**config.mk**
```make
export PLATFORM = asap7
export DESIGN_NAME = async_event_arbiter
export DESIGN_NICKNAME = d
export VERILOG_FILES = /design/src/rtl/async_event_pkg.sv /design/src/rtl/async_event_arbiter_sync.sv /design/src/rtl/async_event_arbiter.sv
export SDC_FILE = /design/constraint.sdc
export NUM_CORES = 1
export LEC_CHECK = 0
export BUFFER_PORTS_ARGS = -buffer_cell BUFx2_ASAP7_75t_R
export CAP_MARGIN = 20
export CORE_MARGIN = 1
export CORE_UTILIZATION = 62
export CORNER = BC
export CTS_BUF_LIST = BUFx4_ASAP7_75t_R BUFx8_ASAP7_75t_R
export CTS_CLUSTER_DIAMETER = 5
export DETAILED_ROUTE_END_ITERATION = 16
export PLACE_DENSITY = 0.87
export SYNTH_ARGS = -nofsm -noshare
export SYNTH_HDL_FRONTEND = slang
export SYNTH_SLANG_ARGS = --single-unit
```
**constraint.sdc**
```tcl
# times in ps, capacitances in fF
create_clock -name clk -period 300 [get_ports clk]
set_input_delay 15 -clock clk [delete_from_list [all_inputs] [get_ports clk]]
set_output_delay 15 -clock clk [all_outputs]
set_load 2 [all_outputs]
```
**src/rtl/async_event_pkg.sv**
```systemverilog
// Shared types and helpers for the async event arbiter and related arbiters.
package async_event_pkg;

  localparam int unsigned MAX_REQ   = 16;
  localparam int unsigned MAX_IDX_W = 4;

  typedef enum logic {
    IDLE  = 1'b0,
    OFFER = 1'b1
  } arb_state_e;

  typedef struct packed {
    logic                 found;
    logic [MAX_IDX_W-1:0] idx;
  } rr_pick_t;

  // First set bit of pending, scanning from ptr upward and wrapping modulo num_req.
  function automatic rr_pick_t rr_pick(
    input logic [MAX_REQ-1:0]   pending,
    input logic [MAX_IDX_W-1:0] ptr,
    input int unsigned          num_req
  );
    rr_pick_t    res;
    int unsigned cand;
    res = '0;
    for (int unsigned off = 0; off < MAX_REQ; off++) begin
      cand = (32'(ptr) + off) % num_req;
      if (!res.found && (off < num_req) && pending[cand[MAX_IDX_W-1:0]]) begin
        res.found = 1'b1;
        res.idx   = cand[MAX_IDX_W-1:0];
      end
    end
    return res;
  endfunction

endpackage

```
**src/rtl/async_event_arbiter_sync.sv**
```systemverilog
// Multi-flop synchronizer for a bus of independent asynchronous bits.
module async_event_arbiter_sync #(
  parameter int unsigned           DATA_WIDTH = 1,
  parameter int unsigned           SYNC_DEPTH = 2,
  parameter logic [DATA_WIDTH-1:0] RESET_VAL  = '0
) (
  input  logic                  clk,
  input  logic                  n_rst,
  input  logic [DATA_WIDTH-1:0] i_data,
  output logic [DATA_WIDTH-1:0] o_data
);

  logic [DATA_WIDTH-1:0] stage_q [SYNC_DEPTH];

  // Shift chain; stage 0 is the only flop that sees the raw asynchronous input.
  always_ff @(posedge clk or negedge n_rst) begin
    if (!n_rst) begin
      for (int unsigned i = 0; i < SYNC_DEPTH; i++) begin
        stage_q[i] <= RESET_VAL;
      end
    end else begin
      stage_q[0] <= i_data;
      for (int unsigned i = 1; i < SYNC_DEPTH; i++) begin
        stage_q[i] <= stage_q[i-1];
      end
    end
  end

  assign o_data = stage_q[SYNC_DEPTH-1];

endmodule

```
**src/rtl/async_event_arbiter.sv**
```systemverilog
// Synchronizes async request lines, latches rising edges as pending events and
// hands them one at a time to a single consumer with a round-robin grant.
module async_event_arbiter
  import async_event_pkg::*;
#(
  parameter  int unsigned NUM_REQ    = 4,
  parameter  int unsigned SYNC_DEPTH = 2,
  localparam int unsigned IDX_WIDTH  = $clog2(NUM_REQ)
) (
  input  logic                 clk,
  input  logic                 n_rst,
  input  logic [NUM_REQ-1:0]   i_async_req,
  output logic                 o_grant_valid,
  output logic [IDX_WIDTH-1:0] o_grant_idx,
  input  logic                 i_grant_ready,
  output logic [NUM_REQ-1:0]   o_pending,
  output logic [NUM_REQ-1:0]   o_overflow,
  input  logic                 i_overflow_clear
);

  logic [NUM_REQ-1:0]   sync_q;
  logic [NUM_REQ-1:0]   prev_q;
  logic [NUM_REQ-1:0]   rise_c;
  logic [NUM_REQ-1:0]   clr_c;
  logic [NUM_REQ-1:0]   pending_q;
  logic [NUM_REQ-1:0]   pending_d;
  logic [NUM_REQ-1:0]   overflow_q;
  logic [NUM_REQ-1:0]   overflow_d;

  arb_state_e           state_q;
  arb_state_e           state_d;
  logic                 grant_valid_d;
  logic [IDX_WIDTH-1:0] grant_idx_d;
  logic [IDX_WIDTH-1:0] rr_ptr_q;
  logic [IDX_WIDTH-1:0] rr_ptr_d;
  rr_pick_t             pick_c;

  // Bring all request lines into the clk domain.
  async_event_arbiter_sync #(
    .DATA_WIDTH (NUM_REQ),
    .SYNC_DEPTH (SYNC_DEPTH),
    .RESET_VAL  ('0)
  ) u_sync (
    .clk    (clk),
    .n_rst  (n_rst),
    .i_data (i_async_req),
    .o_data (sync_q)
  );

  assign rise_c = sync_q & ~prev_q;

  // One-hot clear of the line whose grant is being accepted this cycle.
  always_comb begin
    clr_c = '0;
    if (o_grant_valid && i_grant_ready) begin
      clr_c[o_grant_idx] = 1'b1;
    end
  end

  // A new edge wins over a same-cycle accept; overflow clear wins over a same-cycle set.
  always_comb begin
    pending_d  = rise_c | (pending_q & ~clr_c);
    overflow_d = {NUM_REQ{~i_overflow_clear}} & (overflow_q | (rise_c & pending_q & ~clr_c));
  end

  // Edge history and event bookkeeping.
  always_ff @(posedge clk) begin
    if (!n_rst) begin
      prev_q     <= '0;
      pending_q  <= '0;
      overflow_q <= '0;
    end else begin
      prev_q     <= sync_q;
      pending_q  <= pending_d;
      overflow_q <= overflow_d;
    end
  end

  // Grant FSM next-state: pick in IDLE, hold the offer steady until accepted.
  always_comb begin
    state_d       = state_q;
    grant_valid_d = o_grant_valid;
    grant_idx_d   = o_grant_idx;
    rr_ptr_d      = rr_ptr_q;
    pick_c        = rr_pick(MAX_REQ'(pending_q), MAX_IDX_W'(rr_ptr_q), NUM_REQ);
    case (state_q)
      IDLE: begin
        if (pick_c.found) begin
          for (int unsigned i = 0; i < NUM_REQ; i++) begin
            if (pick_c.idx == MAX_IDX_W'(i)) begin
              grant_idx_d = IDX_WIDTH'(i);
            end
          end
          grant_valid_d = 1'b1;
          state_d       = OFFER;
        end
      end
      OFFER: begin
        if (i_grant_ready) begin
          grant_valid_d = 1'b0;
          state_d       = IDLE;
          if (32'(o_grant_idx) == NUM_REQ - 1) begin
            rr_ptr_d = '0;
          end else begin
            rr_ptr_d = o_grant_idx + IDX_WIDTH'(1);
          end
        end
      end
      default: begin
        state_d       = IDLE;
        grant_valid_d = 1'b0;
      end
    endcase
  end

  // Grant FSM state and registered grant outputs.
  always_ff @(posedge clk) begin
    if (!n_rst) begin
      state_q       <= IDLE;
      o_grant_valid <= 1'b0;
      o_grant_idx   <= '0;
      rr_ptr_q      <= '0;
    end else begin
      state_q       <= state_d;
      o_grant_valid <= grant_valid_d;
      o_grant_idx   <= grant_idx_d;
      rr_ptr_q      <= rr_ptr_d;
    end
  end

  assign o_pending  = pending_q;
  assign o_overflow = overflow_q;

endmodule

```
* Word-level counts from Yosys, hierarchy flattened *
Cells that the tools add are included.

storage, ports and cells
  memory bits (read-only) = 0
  memories kept = 0
  input bits = 8
  word-level logic and storage cells = 75
  output and inout port bits = 11
  latch bits = 0
  memory bits (writable) = 0
  register bits after elaboration = 26

operators by class
  order comparisons = 6
  multipliers = 0
  add/subtract/negate cells = 4
  equal/unequal tests = 6
  bitwise gates (word level) = 11
  shifts and indexed selects = 0
  reductions and logical operators = 13
  mux-type cells = 26
  divide/modulo/power cells = 0

operator list
  cell                                                         number
  AND 4 bit                                                    5
  less-than comparator 2 x 5 -> 1 bit (second input constant)  4
  2-to-1 mux 5 bit                                             4
  2-to-1 mux 2 bit                                             5
  2-to-1 mux 1 bit                                             9
  binary-select mux 1 bit (select 2 bit)                       4
  equality test 4 x 2 -> 1 bit (second input constant)         2
  inverter 4 bit                                               2
  bitwise OR 4 bit                                             2
  logical AND 1 bit                                            5
  adder 2 x 1 -> 2 bit (second input constant)                 2
  adder 2 bit (second input constant)                          2
  equality test 4 x 1 -> 1 bit (second input constant)         1
  zero test 4 bit                                              1
  2-to-1 mux 4 bit                                             1
  != test 2 bit (second input constant)                        2
  one-hot mux 1 bit (2 select lines)                           2
  AND reduction 2 bit                                          2
  nonzero test 4 bit                                           1
  zero test 1 bit                                              3
  less-than comparator 2 x 3 -> 1 bit (second input constant)  1
  AND reduction 3 bit                                          1
  demux 1 bit (select 2 bit)                                   1
  equality test 2 bit (second input constant)                  1
  2 further kinds                                              3

* Logic depth before layout (Yosys ltp) *
Gate-level depths: netlist of run 1.

  word-level depth = 17
  depth in mapped cells = 4

* Hierarchy *
From an unflattened synthesis of run 1, not the netlist that was laid out.

unflattened totals
  cells, all modules = 114
  area total of the unflattened synthesis = 16.169 sq um

modules (own cells, without submodules)
  module                    instances  area each (sq um)  sequential area each (sq um)  cells each
  async_event_arbiter       1          12.218             5.249                         93
  async_event_arbiter_sync  1          3.951              3.033                         21

* Worst setup path before layout of run 1 *
Ideal clock, no wire load.

  path type = reg-to-reg
  start = register pending_q[2] (netlist: o_pending[2])
  end = register o_grant_idx[1]
  slack = 162.0 ps
  required time = 291.6 ps
  stages on the path, launching flop included = 5
  library setup time = 8.4 ps
  period minus slack after synthesis = 138.0 ps
  arrival time = 129.6 ps
  path buffers = 0
  path through = DFFHQNx1 -> AND4x2 -> NOR2x2 -> OA21x2 -> OA31x2

between the ends
  cells in the longest elaborated chain, start to end = 16
  elaborated cells on any way between the ends = 27

RTL lines
  element                                 RTL line                    RTL
  from (decl)                             async_event_arbiter.sv:25   logic [NUM_REQ-1:0] pending_q;
  from (signal assigned)                  async_event_arbiter.sv:74   pending_q <= pending_d;
  binary-select mux 1 bit (select 2 bit)  async_event_pkg.sv:28       if (!res.found && (off < num_req) && pending[cand[MAX_IDX_W-1:0]]) begin
  2-to-1 mux 1 bit (not written as such)  async_event_pkg.sv:28
  2-to-1 mux 5 bit                        async_event_pkg.sv:28
  zero test 1 bit                         async_event_pkg.sv:28
  logical AND 1 bit                       async_event_pkg.sv:28
  2-to-1 mux 5 bit                        async_event_pkg.sv:28
  zero test 1 bit                         async_event_pkg.sv:28
  logical AND 1 bit                       async_event_pkg.sv:28
  2-to-1 mux 5 bit                        async_event_pkg.sv:28
  zero test 1 bit                         async_event_pkg.sv:28
  logical AND 1 bit                       async_event_pkg.sv:28
  2-to-1 mux 5 bit *                      async_event_pkg.sv:28
  equality test 4 x 1 -> 1 bit            async_event_arbiter.sv:90   if (pick_c.idx == MAX_IDX_W'(i)) begin
  2-to-1 mux 2 bit (3 in a row)           async_event_arbiter.sv:90
  to (signal assigned)                    async_event_arbiter.sv:126  o_grant_idx <= grant_idx_d;
  to (decl)                               async_event_arbiter.sv:14   output logic [IDX_WIDTH-1:0] o_grant_idx,

Every way passes the cells marked *; elsewhere a longest branch is shown, timed or not. The select of a mux whose other input is x is not followed.
A chain may end at the register's enable or synchronous reset.

* Final worst setup path of run 1 *
  start = register pending_q[0] (netlist: o_pending[0])
  end = output port o_pending[0]

RTL lines
  element    RTL line                   RTL
  to (decl)  async_event_arbiter.sv:16  output logic [NUM_REQ-1:0] o_pending,

No word-level cell between the ends.

==> results of run 1 <==
-- per-layer routing --
layer | track usage [%] | vias up | share of wire (%)
M6 | 0 | 0 | 0
M4 | 2.81 | 14 | 7.9
M1 | - | 423 | -
M2 | 14.6 | 540 | 37
M5 | 2.87 | 0 | 3.8
M7 | 0 | - | 0
M3 | 15.6 | 46 | 51
-- critical path, stage by stage (launching register included) --
cell and delay [ps]:
DFFHQNx1_ASAP7_75t_R 51, INVx1_ASAP7_75t_R 20, BUFx2_ASAP7_75t_R 19
-- report_power, final --
group / switching (µW) / internal (µW)
clock: 38.1 / 39.1
combinational: 24.1 / 25.6
sequential: 10.4 / 131
-- per-stage QoR --
stage	hold slack [ps]	setup WS, ps	total power, µW	util (%)
after global placement	16.1	160	190	74.6
final	1.98	155	269	80.9
after global routing	2.57	150	275	80.9
after CTS	1.86	154	269	80.9
after floorplan	-1.90	162	180	-
after detailed placement	16.1	158	191	74.6
-- timing repair --
item,in CTS,in global routing
resized for setup,0,0
hold endpoints to repair,12,0
hold buffers,14,0
-- logic make-up after synthesis --
kind of cell | count (synthesis) | synth area share, %
flip-flops | 26 | 54.4
AND/OR/NAND/NOR | 28 | 17.5
AO/OA/AOI/OAI | 23 | 18.5
buffers and inverters | 26 | 8.24
other | 1 | 0.287
XOR/XNOR | 1 | 1.05
-- path summary, 6_finish.rpt --
kind | from | to | slack [ps] | depth (start not counted)
max | o_pending[0] | o_pending[0] | 155 | 2
min | i_overflow_clear | o_overflow[2] | 2 | 4
max reg2reg | o_pending[2] | o_grant_idx[0] | 159 | 4
min reg2reg | u_sync.stage_q[4] | u_sync.o_data[0] | 32 | 1
max in group asynchronous | n_rst | u_sync.o_data[3] | 276 | 3
min in group asynchronous | n_rst | u_sync.stage_q[5] | 9 | 3
-- registers in the layout, summed over array words and instances (netlist names) --
name and count:
o_grant_valid 1, u_sync.o_data 4, state_q 1, prev_q 4
rr_ptr_q 2, o_pending 4, o_overflow 4, o_grant_idx 2
u_sync.stage_q 4
-- placed cells by master (no fill, tap or decap), types with 5 or more instances in the layout --
| master | count |
|---|---|
| INVx2_ASAP7_75t_R | 6 |
| TIEHIx1_ASAP7_75t_R | 8 |
| OA211x2_ASAP7_75t_R | 5 |
| BUFx2_ASAP7_75t_R | 32 |
| DFFHQNx1_ASAP7_75t_R | 18 |
| DFFASRHQNx1_ASAP7_75t_R | 8 |
| INVx1_ASAP7_75t_R | 19 |
| AND2x2_ASAP7_75t_R | 5 |
| AND4x1_ASAP7_75t_R | 5 |
| AOI21x1_ASAP7_75t_R | 5 |
-- area by class of cell --
| type | instances | area [µm²] |
|---|---|---|
| Tie cell | 8 | 0.350 |
| Multi-Input combinational cell | 52 | 5.64 |
| Fill cell | 110 | 4.56 |
| Clock buffer | 4 | 0.481 |
| Timing Repair Buffer | 32 | 2.33 |
| Inverter | 25 | 1.18 |
| Sequential cell | 26 | 8.28 |
| Tap cell | 36 | 1.05 |
==> impl_results.html, run 1 <==
<table>
<tr><th>Metric</th><th>Value</th></tr>
<tr><th colspan="2">Logic synthesis</th></tr>
<tr><td>Yosys synthesis warning count</td><td>1</td></tr>
<tr><td>Sequential area share after synthesis</td><td>54.4%</td></tr>
<tr><td>Number of storage elements in the synthesis netlist</td><td>26</td></tr>
<tr><td>Most frequent cell after synthesis</td><td>INVx1_ASAP7_75t_R</td></tr>
<tr><td>Mean cell area of the mapped netlist</td><td>0.145 µm²</td></tr>
<tr><td>Cell types with the largest area share after synthesis</td><td>DFFHQNx1_ASAP7_75t_R (34%), DFFASRHQNx1_ASAP7_75t_R (20%), INVx1_ASAP7_75t_R (5.5%)</td></tr>
<tr><td>Post-Synthesis Cells</td><td>105</td></tr>
<tr><td>Unique cell type count in the Yosys netlist</td><td>25</td></tr>
<tr><td>Top flip-flop cell by instance count after synthesis</td><td>DFFHQNx1_ASAP7_75t_R</td></tr>
<tr><td>List of most frequent post-synthesis cells</td><td>INVx1_ASAP7_75t_R (19), DFFHQNx1_ASAP7_75t_R (18), DFFASRHQNx1_ASAP7_75t_R (8), INVx2_ASAP7_75t_R (6)</td></tr>
<tr><td>Share of flip-flops with an asynchronous set or reset after synthesis</td><td>between 30% and 40%</td></tr>
<tr><td>Cell taking the most area after synthesis</td><td>DFFHQNx1_ASAP7_75t_R</td></tr>
<tr><td>Share of the synthesized area in the top cell type</td><td>34.5%</td></tr>
<tr><td>Netlist Area Pre-Place</td><td>15.2 µm²</td></tr>
<tr><th colspan="2">Detailed routing</th></tr>
<tr><td>DR iter-0 viols</td><td>41</td></tr>
<tr><td>Drt drc</td><td>0</td></tr>
<tr><td>WL final</td><td>about 270 µm</td></tr>
<tr><td>DR vias/cell</td><td>5.59</td></tr>
<tr><td>Post-DR wirelength/cell</td><td>1.45 µm</td></tr>
<tr><td>Length of routed M4 wiring</td><td>between 20 and 25 µm</td></tr>
<tr><td>Initial DRT Pass Iterations</td><td>2</td></tr>
<tr><td>Residual antenna-violating net count after detailed routing</td><td>0</td></tr>
<tr><td>Total via count in the routed design</td><td>1023</td></tr>
<tr><td>WL M3</td><td>136 µm</td></tr>
<tr><td>Total routed wire length on the M2 layer</td><td>98 µm</td></tr>
<tr><th colspan="2">Die</th></tr>
<tr><td>Die height</td><td>roughly 7 µm</td></tr>
<tr><td>Full die area</td><td>48.4 µm²</td></tr>
<tr><td>Floorplan Core Area</td><td>23.9 µm²</td></tr>
<tr><td>Top Ports</td><td>19</td></tr>
<tr><td>Horizontal die dimension</td><td>6.95 µm</td></tr>
<tr><td>Cell Rows</td><td>18</td></tr>
<tr><td>Initial Utilization</td><td>63.7%</td></tr>
<tr><th colspan="2">Timing</th></tr>
<tr><td>Clk_skew</td><td>1.72 ps</td></tr>
<tr><td>RSZ-0062 raised after global routing</td><td>false</td></tr>
<tr><td>Fmax</td><td>6880 MHz</td></tr>
<tr><td>Slew Viols, Final</td><td>0</td></tr>
<tr><td>Total setup violations reported at the end of the flow</td><td>0</td></tr>
<tr><td>Max transition margin</td><td>85.0%</td></tr>
<tr><td>Hold violation total from the final report</td><td>0</td></tr>
<tr><td>Final period util</td><td>48.4%</td></tr>
<tr><td>Setup tns final</td><td>0 ps</td></tr>
<tr><td>Measured slew at the worst slew-check pin</td><td>~48 ps</td></tr>
<tr><td>Final critical-path required period</td><td>145 ps</td></tr>
<tr><th colspan="2">Critical path</th></tr>
<tr><td>Sort of element at the start of the critical path</td><td>flop</td></tr>
<tr><td>Path type of the worst setup path</td><td>flop to output pin</td></tr>
<tr><td>Signal arrival time at the worst endpoint</td><td>130 ps</td></tr>
<tr><td>Maximum fanout along the worst path</td><td>5</td></tr>
<tr><td>Worst endpoint required time</td><td>285 ps</td></tr>
<tr><td>Category of the worst setup path capture point</td><td>output pin</td></tr>
<tr><th colspan="2">Global routing</th></tr>
<tr><td>Overflow left after global routing</td><td>0</td></tr>
<tr><td>Vias in the first global route</td><td>between 1000 and 1500</td></tr>
<tr><td>Maximum number of pins on one net before global-route repair</td><td>15</td></tr>
<tr><td>Tot GR Track Use</td><td>7.34%</td></tr>
<tr><td>Global-route wire length before repair</td><td>457 µm</td></tr>
<tr><th colspan="2">Clock network</th></tr>
<tr><td>Clock tree from TritonCTS</td><td>built</td></tr>
<tr><td>Num CTS Buffers</td><td>3</td></tr>
<tr><td>Clock insertion delay at the later pin of the skew report</td><td>40 ps</td></tr>
<tr><td>Root Buffer Master</td><td>BUFx4_ASAP7_75t_R</td></tr>
<tr><td>Post-CTS clock slew at the launch and capture registers of the worst setup and hold paths</td><td>19 ps</td></tr>
<tr><td>Number of buffers on the longest clock path</td><td>2</td></tr>
<tr><td>Number of sinks driven by the clock tree</td><td>26</td></tr>
<tr><td>Setup Fix Bufs, Post-CTS</td><td>0</td></tr>
<tr><td>H-tree levels</td><td>1</td></tr>
<tr><th colspan="2">Layout</th></tr>
<tr><td>Final cell count without fillers</td><td>183</td></tr>
<tr><td>Fraction of layout cells with a size suffix above 1</td><td>between 40% and 50%</td></tr>
<tr><td>NumNets Final</td><td>approximately 160</td></tr>
<tr><td>Summed area of non-filler cells in the final layout</td><td>19.3 µm²</td></tr>
<tr><td>Synthesis-to-layout area growth</td><td>26.9%</td></tr>
<tr><td>Antenna fix cells</td><td>0</td></tr>
<tr><th colspan="2">Placement</th></tr>
<tr><td>Inst Count DP</td><td>165</td></tr>
<tr><td>Placer Congestion</td><td>approximately 0.49</td></tr>
<tr><td>Dpl cell area</td><td>around 18 µm²</td></tr>
<tr><td>DPL Wire Length</td><td>around 190 µm</td></tr>
<tr><td>Number of I/O port buffers</td><td>18</td></tr>
<tr><th colspan="2">Power and ir drop</th></tr>
<tr><td>Peak supply drop</td><td>6150 µV</td></tr>
<tr><td>Pwr dens</td><td>roughly 14000 mW/mm²</td></tr>
<tr><td>Leakage power</td><td>0.00983 µW</td></tr>
<tr><th colspan="2">Flow run</th></tr>
<tr><td>Max Cap Violations</td><td>0</td></tr>
<tr><th colspan="2">Outcome</th></tr>
<tr><td>Outcome</td><td>completed</td></tr>
<tr><th colspan="2">Min path</th></tr>
<tr><td>Worst Hold Class</td><td>input pin to flop</td></tr>
</table>
No activity file was read; power rests on OpenSTA's default activity.
==> run 2, diff against run 1 <==
Settings changed: CORE_UTILIZATION 62 to 52, PLACE_DENSITY 0.87 to 0.78.
Clock period 300 ps to 130 ps, I/O delays scaled along.
==> run 2 against run 1 <==
  * The flow now finishes with violations (setup timing)
  * Combinational power grew to 3.0 times the previous value
  * Wire length grew 8.3%
  * First-iteration DRC count grew 29%
  * Total power grew 140%
  * Via count grew 11%
  * Cell count grew 11%
  * Worst setup slack lost 160 ps
  * Utilization shrank 4.1 points
  * Critical path type is now flop to flop
==> impl_results.html, run 2 (same netlist as run 1, synthesis figures left out) <==
<table>
<tr><th>Metric</th><th>Value</th></tr>
<tr><th colspan="2">Outcome</th></tr>
<tr><td>Outcome</td><td>complete, but fails checks</td></tr>
<tr><td>Violated checks</td><td>setup timing</td></tr>
<tr><th colspan="2">Die</th></tr>
<tr><td>Full die area</td><td>54.9 µm² (+14%)</td></tr>
<tr><td>Die height</td><td>7.41 µm (+6.6%)</td></tr>
<tr><td>Floorplan Core Area</td><td>27.4 µm² (+15%)</td></tr>
<tr><td>Horizontal die dimension</td><td>7.41 µm (+6.6%)</td></tr>
<tr><td>Initial Utilization</td><td>55.5% (-8.2 points)</td></tr>
<tr><td>Top Ports</td><td>19 (unchanged)</td></tr>
<tr><td>Cell Rows</td><td>19 (+1)</td></tr>
<tr><th colspan="2">Detailed routing</th></tr>
<tr><td>Post-DR wirelength/cell</td><td>1.42 µm (-2.4%)</td></tr>
<tr><td>DR iter-0 viols</td><td>53 (+29%)</td></tr>
<tr><td>Drt drc</td><td>0 (unchanged)</td></tr>
<tr><td>DR vias/cell</td><td>5.57 (-0.34%)</td></tr>
<tr><td>Length of routed M4 wiring</td><td>16 µm (-24%)</td></tr>
<tr><td>Total routed wire length on the M2 layer</td><td>108 µm (+10%)</td></tr>
<tr><td>Highest metal layer with signal wires</td><td>M5</td></tr>
<tr><td>Initial DRT Pass Iterations</td><td>2 (unchanged)</td></tr>
<tr><td>WL M3</td><td>153 µm (+13%)</td></tr>
<tr><td>WL final</td><td>288 µm (+8.3%)</td></tr>
<tr><td>Total via count in the routed design</td><td>1131 (+11%)</td></tr>
<tr><td>Residual antenna-violating net count after detailed routing</td><td>0 (unchanged)</td></tr>
<tr><th colspan="2">Critical path</th></tr>
<tr><td>Worst endpoint required time</td><td>170 ps (-115 ps)</td></tr>
<tr><td>Sort of element at the start of the critical path</td><td>flop</td></tr>
<tr><td>Source of the critical timing path</td><td>o_grant_idx[1]</td></tr>
<tr><td>Signal arrival time at the worst endpoint</td><td>171 ps (+41 ps)</td></tr>
<tr><td>Maximum fanout along the worst path</td><td>4 (-1)</td></tr>
<tr><td>Category of the worst setup path capture point</td><td>flop</td></tr>
<tr><td>Start of the worst register-to-register path</td><td>o_grant_idx[1]</td></tr>
<tr><td>Path type of the worst setup path</td><td>flop to flop</td></tr>
<tr><th colspan="2">Timing</th></tr>
<tr><td>RSZ-0062 raised after global routing</td><td>true</td></tr>
<tr><td>Clk_skew</td><td>3.18 ps (+1.45 ps)</td></tr>
<tr><td>Max transition margin</td><td>87.9% (+2.9 points)</td></tr>
<tr><td>Total setup violations reported at the end of the flow</td><td>2 (+2)</td></tr>
<tr><td>Final critical-path required period</td><td>131 ps</td></tr>
<tr><td>Fmax</td><td>roughly 7600 MHz</td></tr>
<tr><td>Setup tns final</td><td>-0.944 ps (-0.944 ps)</td></tr>
<tr><td>Post-layout worst setup margin</td><td>-0.910 ps (-156 ps)</td></tr>
<tr><td>Slew Viols, Final</td><td>0 (unchanged)</td></tr>
<tr><td>Measured slew at the worst slew-check pin</td><td>38.7 ps (-9.29 ps)</td></tr>
<tr><td>Final period util</td><td>101%</td></tr>
<tr><td>Hold violation total from the final report</td><td>0 (unchanged)</td></tr>
<tr><th colspan="2">Placement</th></tr>
<tr><td>DPL Wire Length</td><td>204 µm (+8.9%)</td></tr>
<tr><td>Minimum setup slack after placement</td><td>-4.30 ps (-162 ps)</td></tr>
<tr><td>Placer Congestion</td><td>0.470 (-4.2%)</td></tr>
<tr><td>Inst Count DP</td><td>177 (+7.3%)</td></tr>
<tr><td>Number of I/O port buffers</td><td>18 (unchanged)</td></tr>
<tr><th colspan="2">Clock network</th></tr>
<tr><td>H-tree levels</td><td>1 (unchanged)</td></tr>
<tr><td>Num CTS Buffers</td><td>3 (unchanged)</td></tr>
<tr><td>Clock tree from TritonCTS</td><td>built</td></tr>
<tr><td>Post-CTS clock slew at the launch and capture registers of the worst setup and hold paths</td><td>21 ps (+2 ps)</td></tr>
<tr><td>Number of sinks driven by the clock tree</td><td>26 (unchanged)</td></tr>
<tr><td>Clock insertion delay at the later pin of the skew report</td><td>41 ps (+2 ps)</td></tr>
<tr><td>Root Buffer Master</td><td>BUFx4_ASAP7_75t_R</td></tr>
<tr><td>Number of buffers on the longest clock path</td><td>2 (unchanged)</td></tr>
<tr><th colspan="2">Global routing</th></tr>
<tr><td>Overflow left after global routing</td><td>0 (unchanged)</td></tr>
<tr><td>Global-route wire length before repair</td><td>483 µm (+5.7%)</td></tr>
<tr><td>Maximum number of pins on one net before global-route repair</td><td>15 (unchanged)</td></tr>
<tr><td>Tot GR Track Use</td><td>6.75% (-0.59 points)</td></tr>
<tr><td>Vias in the first global route</td><td>1128 (+7.4%)</td></tr>
<tr><th colspan="2">Layout</th></tr>
<tr><td>Most frequent cells in the layout</td><td>BUFx2_ASAP7_75t_R (35), INVx1_ASAP7_75t_R (17), DFFHQNx1_ASAP7_75t_R (14), BUFx3_ASAP7_75t_R (14)</td></tr>
<tr><td>Final cell count without fillers</td><td>203 (+11%)</td></tr>
<tr><td>Synthesis-to-layout area growth</td><td>38.3%</td></tr>
<tr><td>Fraction of layout cells with a size suffix above 1</td><td>50.9% (+10 points)</td></tr>
<tr><td>Antenna fix cells</td><td>0 (unchanged)</td></tr>
<tr><td>NumNets Final</td><td>174 (+12%)</td></tr>
<tr><td>Leading cell type in the layout, fill and taps excluded</td><td>BUFx2_ASAP7_75t_R</td></tr>
<tr><th colspan="2">Power and ir drop</th></tr>
<tr><td>Total Power</td><td>652 µW (+140%)</td></tr>
<tr><td>Peak supply drop</td><td>16700 µV (+170%)</td></tr>
<tr><td>Leakage power</td><td>0.0115 µW (+17%)</td></tr>
<tr><td>Pwr dens</td><td>31000 mW/mm² (+120%)</td></tr>
<tr><th colspan="2">Flow run</th></tr>
<tr><td>Max Cap Violations</td><td>0 (unchanged)</td></tr>
<tr><th colspan="2">Min path</th></tr>
<tr><td>Worst Hold Class</td><td>input pin to async pin</td></tr>
</table>
## run 2: cell types whose count changed in the layout (fill, tap and decap cells not counted), sizes merged
cell | before | now
BUF | 36 | 54
## run 2: cell type report
class	instances	area (µm²)
Clock buffer	4	0.481
Fill cell	140	6.37
Inverter	25	1.21
Multi-Input combinational cell	52	5.64
Sequential cell	26	8.34
Tap cell	38	1.11
Tie cell	8	0.350
Timing Repair Buffer	50	3.92
## run 2: where the power goes
part,switching (µW),internal (µW)
Combinational,66.1,80.4
Sequential,19.6,305
Clock,90.9,90.3
Total,177,475
## run 2: what timing repair did
action | CTS | global route
setup buffers | 3 | 0
pin swaps | 0 | 2
gates resized for setup | 3 | 6
setup endpoints to repair | 4 | 11
endpoints found under the hold margin | 20 | 0
hold buffers | 21 | 0
## run 2: worst max-delay path, cell delays in order (launching register included)
cell                  delay, ps
DFFHQNx2_ASAP7_75t_R         47
BUFx3_ASAP7_75t_R            19
OR4x1_ASAP7_75t_R            26
AND4x1_ASAP7_75t_R           15
OA211x2_ASAP7_75t_R          22
## run 2: path summary, 6_finish.rpt
path,to,slack (ps),depth (start not counted)
setup / recovery,o_overflow[3],-0.9,4
hold / removal,u_sync.o_data[3],4,4
setup reg to reg,o_overflow[3],-0.9,4
hold reg to reg,u_sync.o_data[1],32,1
max in group asynchronous,u_sync.stage_q[6],91,5
min in group clk,o_overflow[2],6,5
## run 2: layer usage
layer	vias to the layer above	track usage [%]
M1	459	-
M7	-	0
M3	55	14.8
M2	605	13.6
M6	0	0
M5	0	2.31
M4	12	1.90
## run 2: metrics by stage
step           cell area [µm²]  util (%)  hold WS [ps]
4_1_cts                   21.0      76.6          2.83
5_1_grt                   21.1      76.8          3.23
6_report                  21.1      76.8          3.79
2_1_floorplan             15.6         -         -10.4
3_5_place_dp              18.8      68.5          7.61
3_3_place_gp              18.8      68.5          7.62
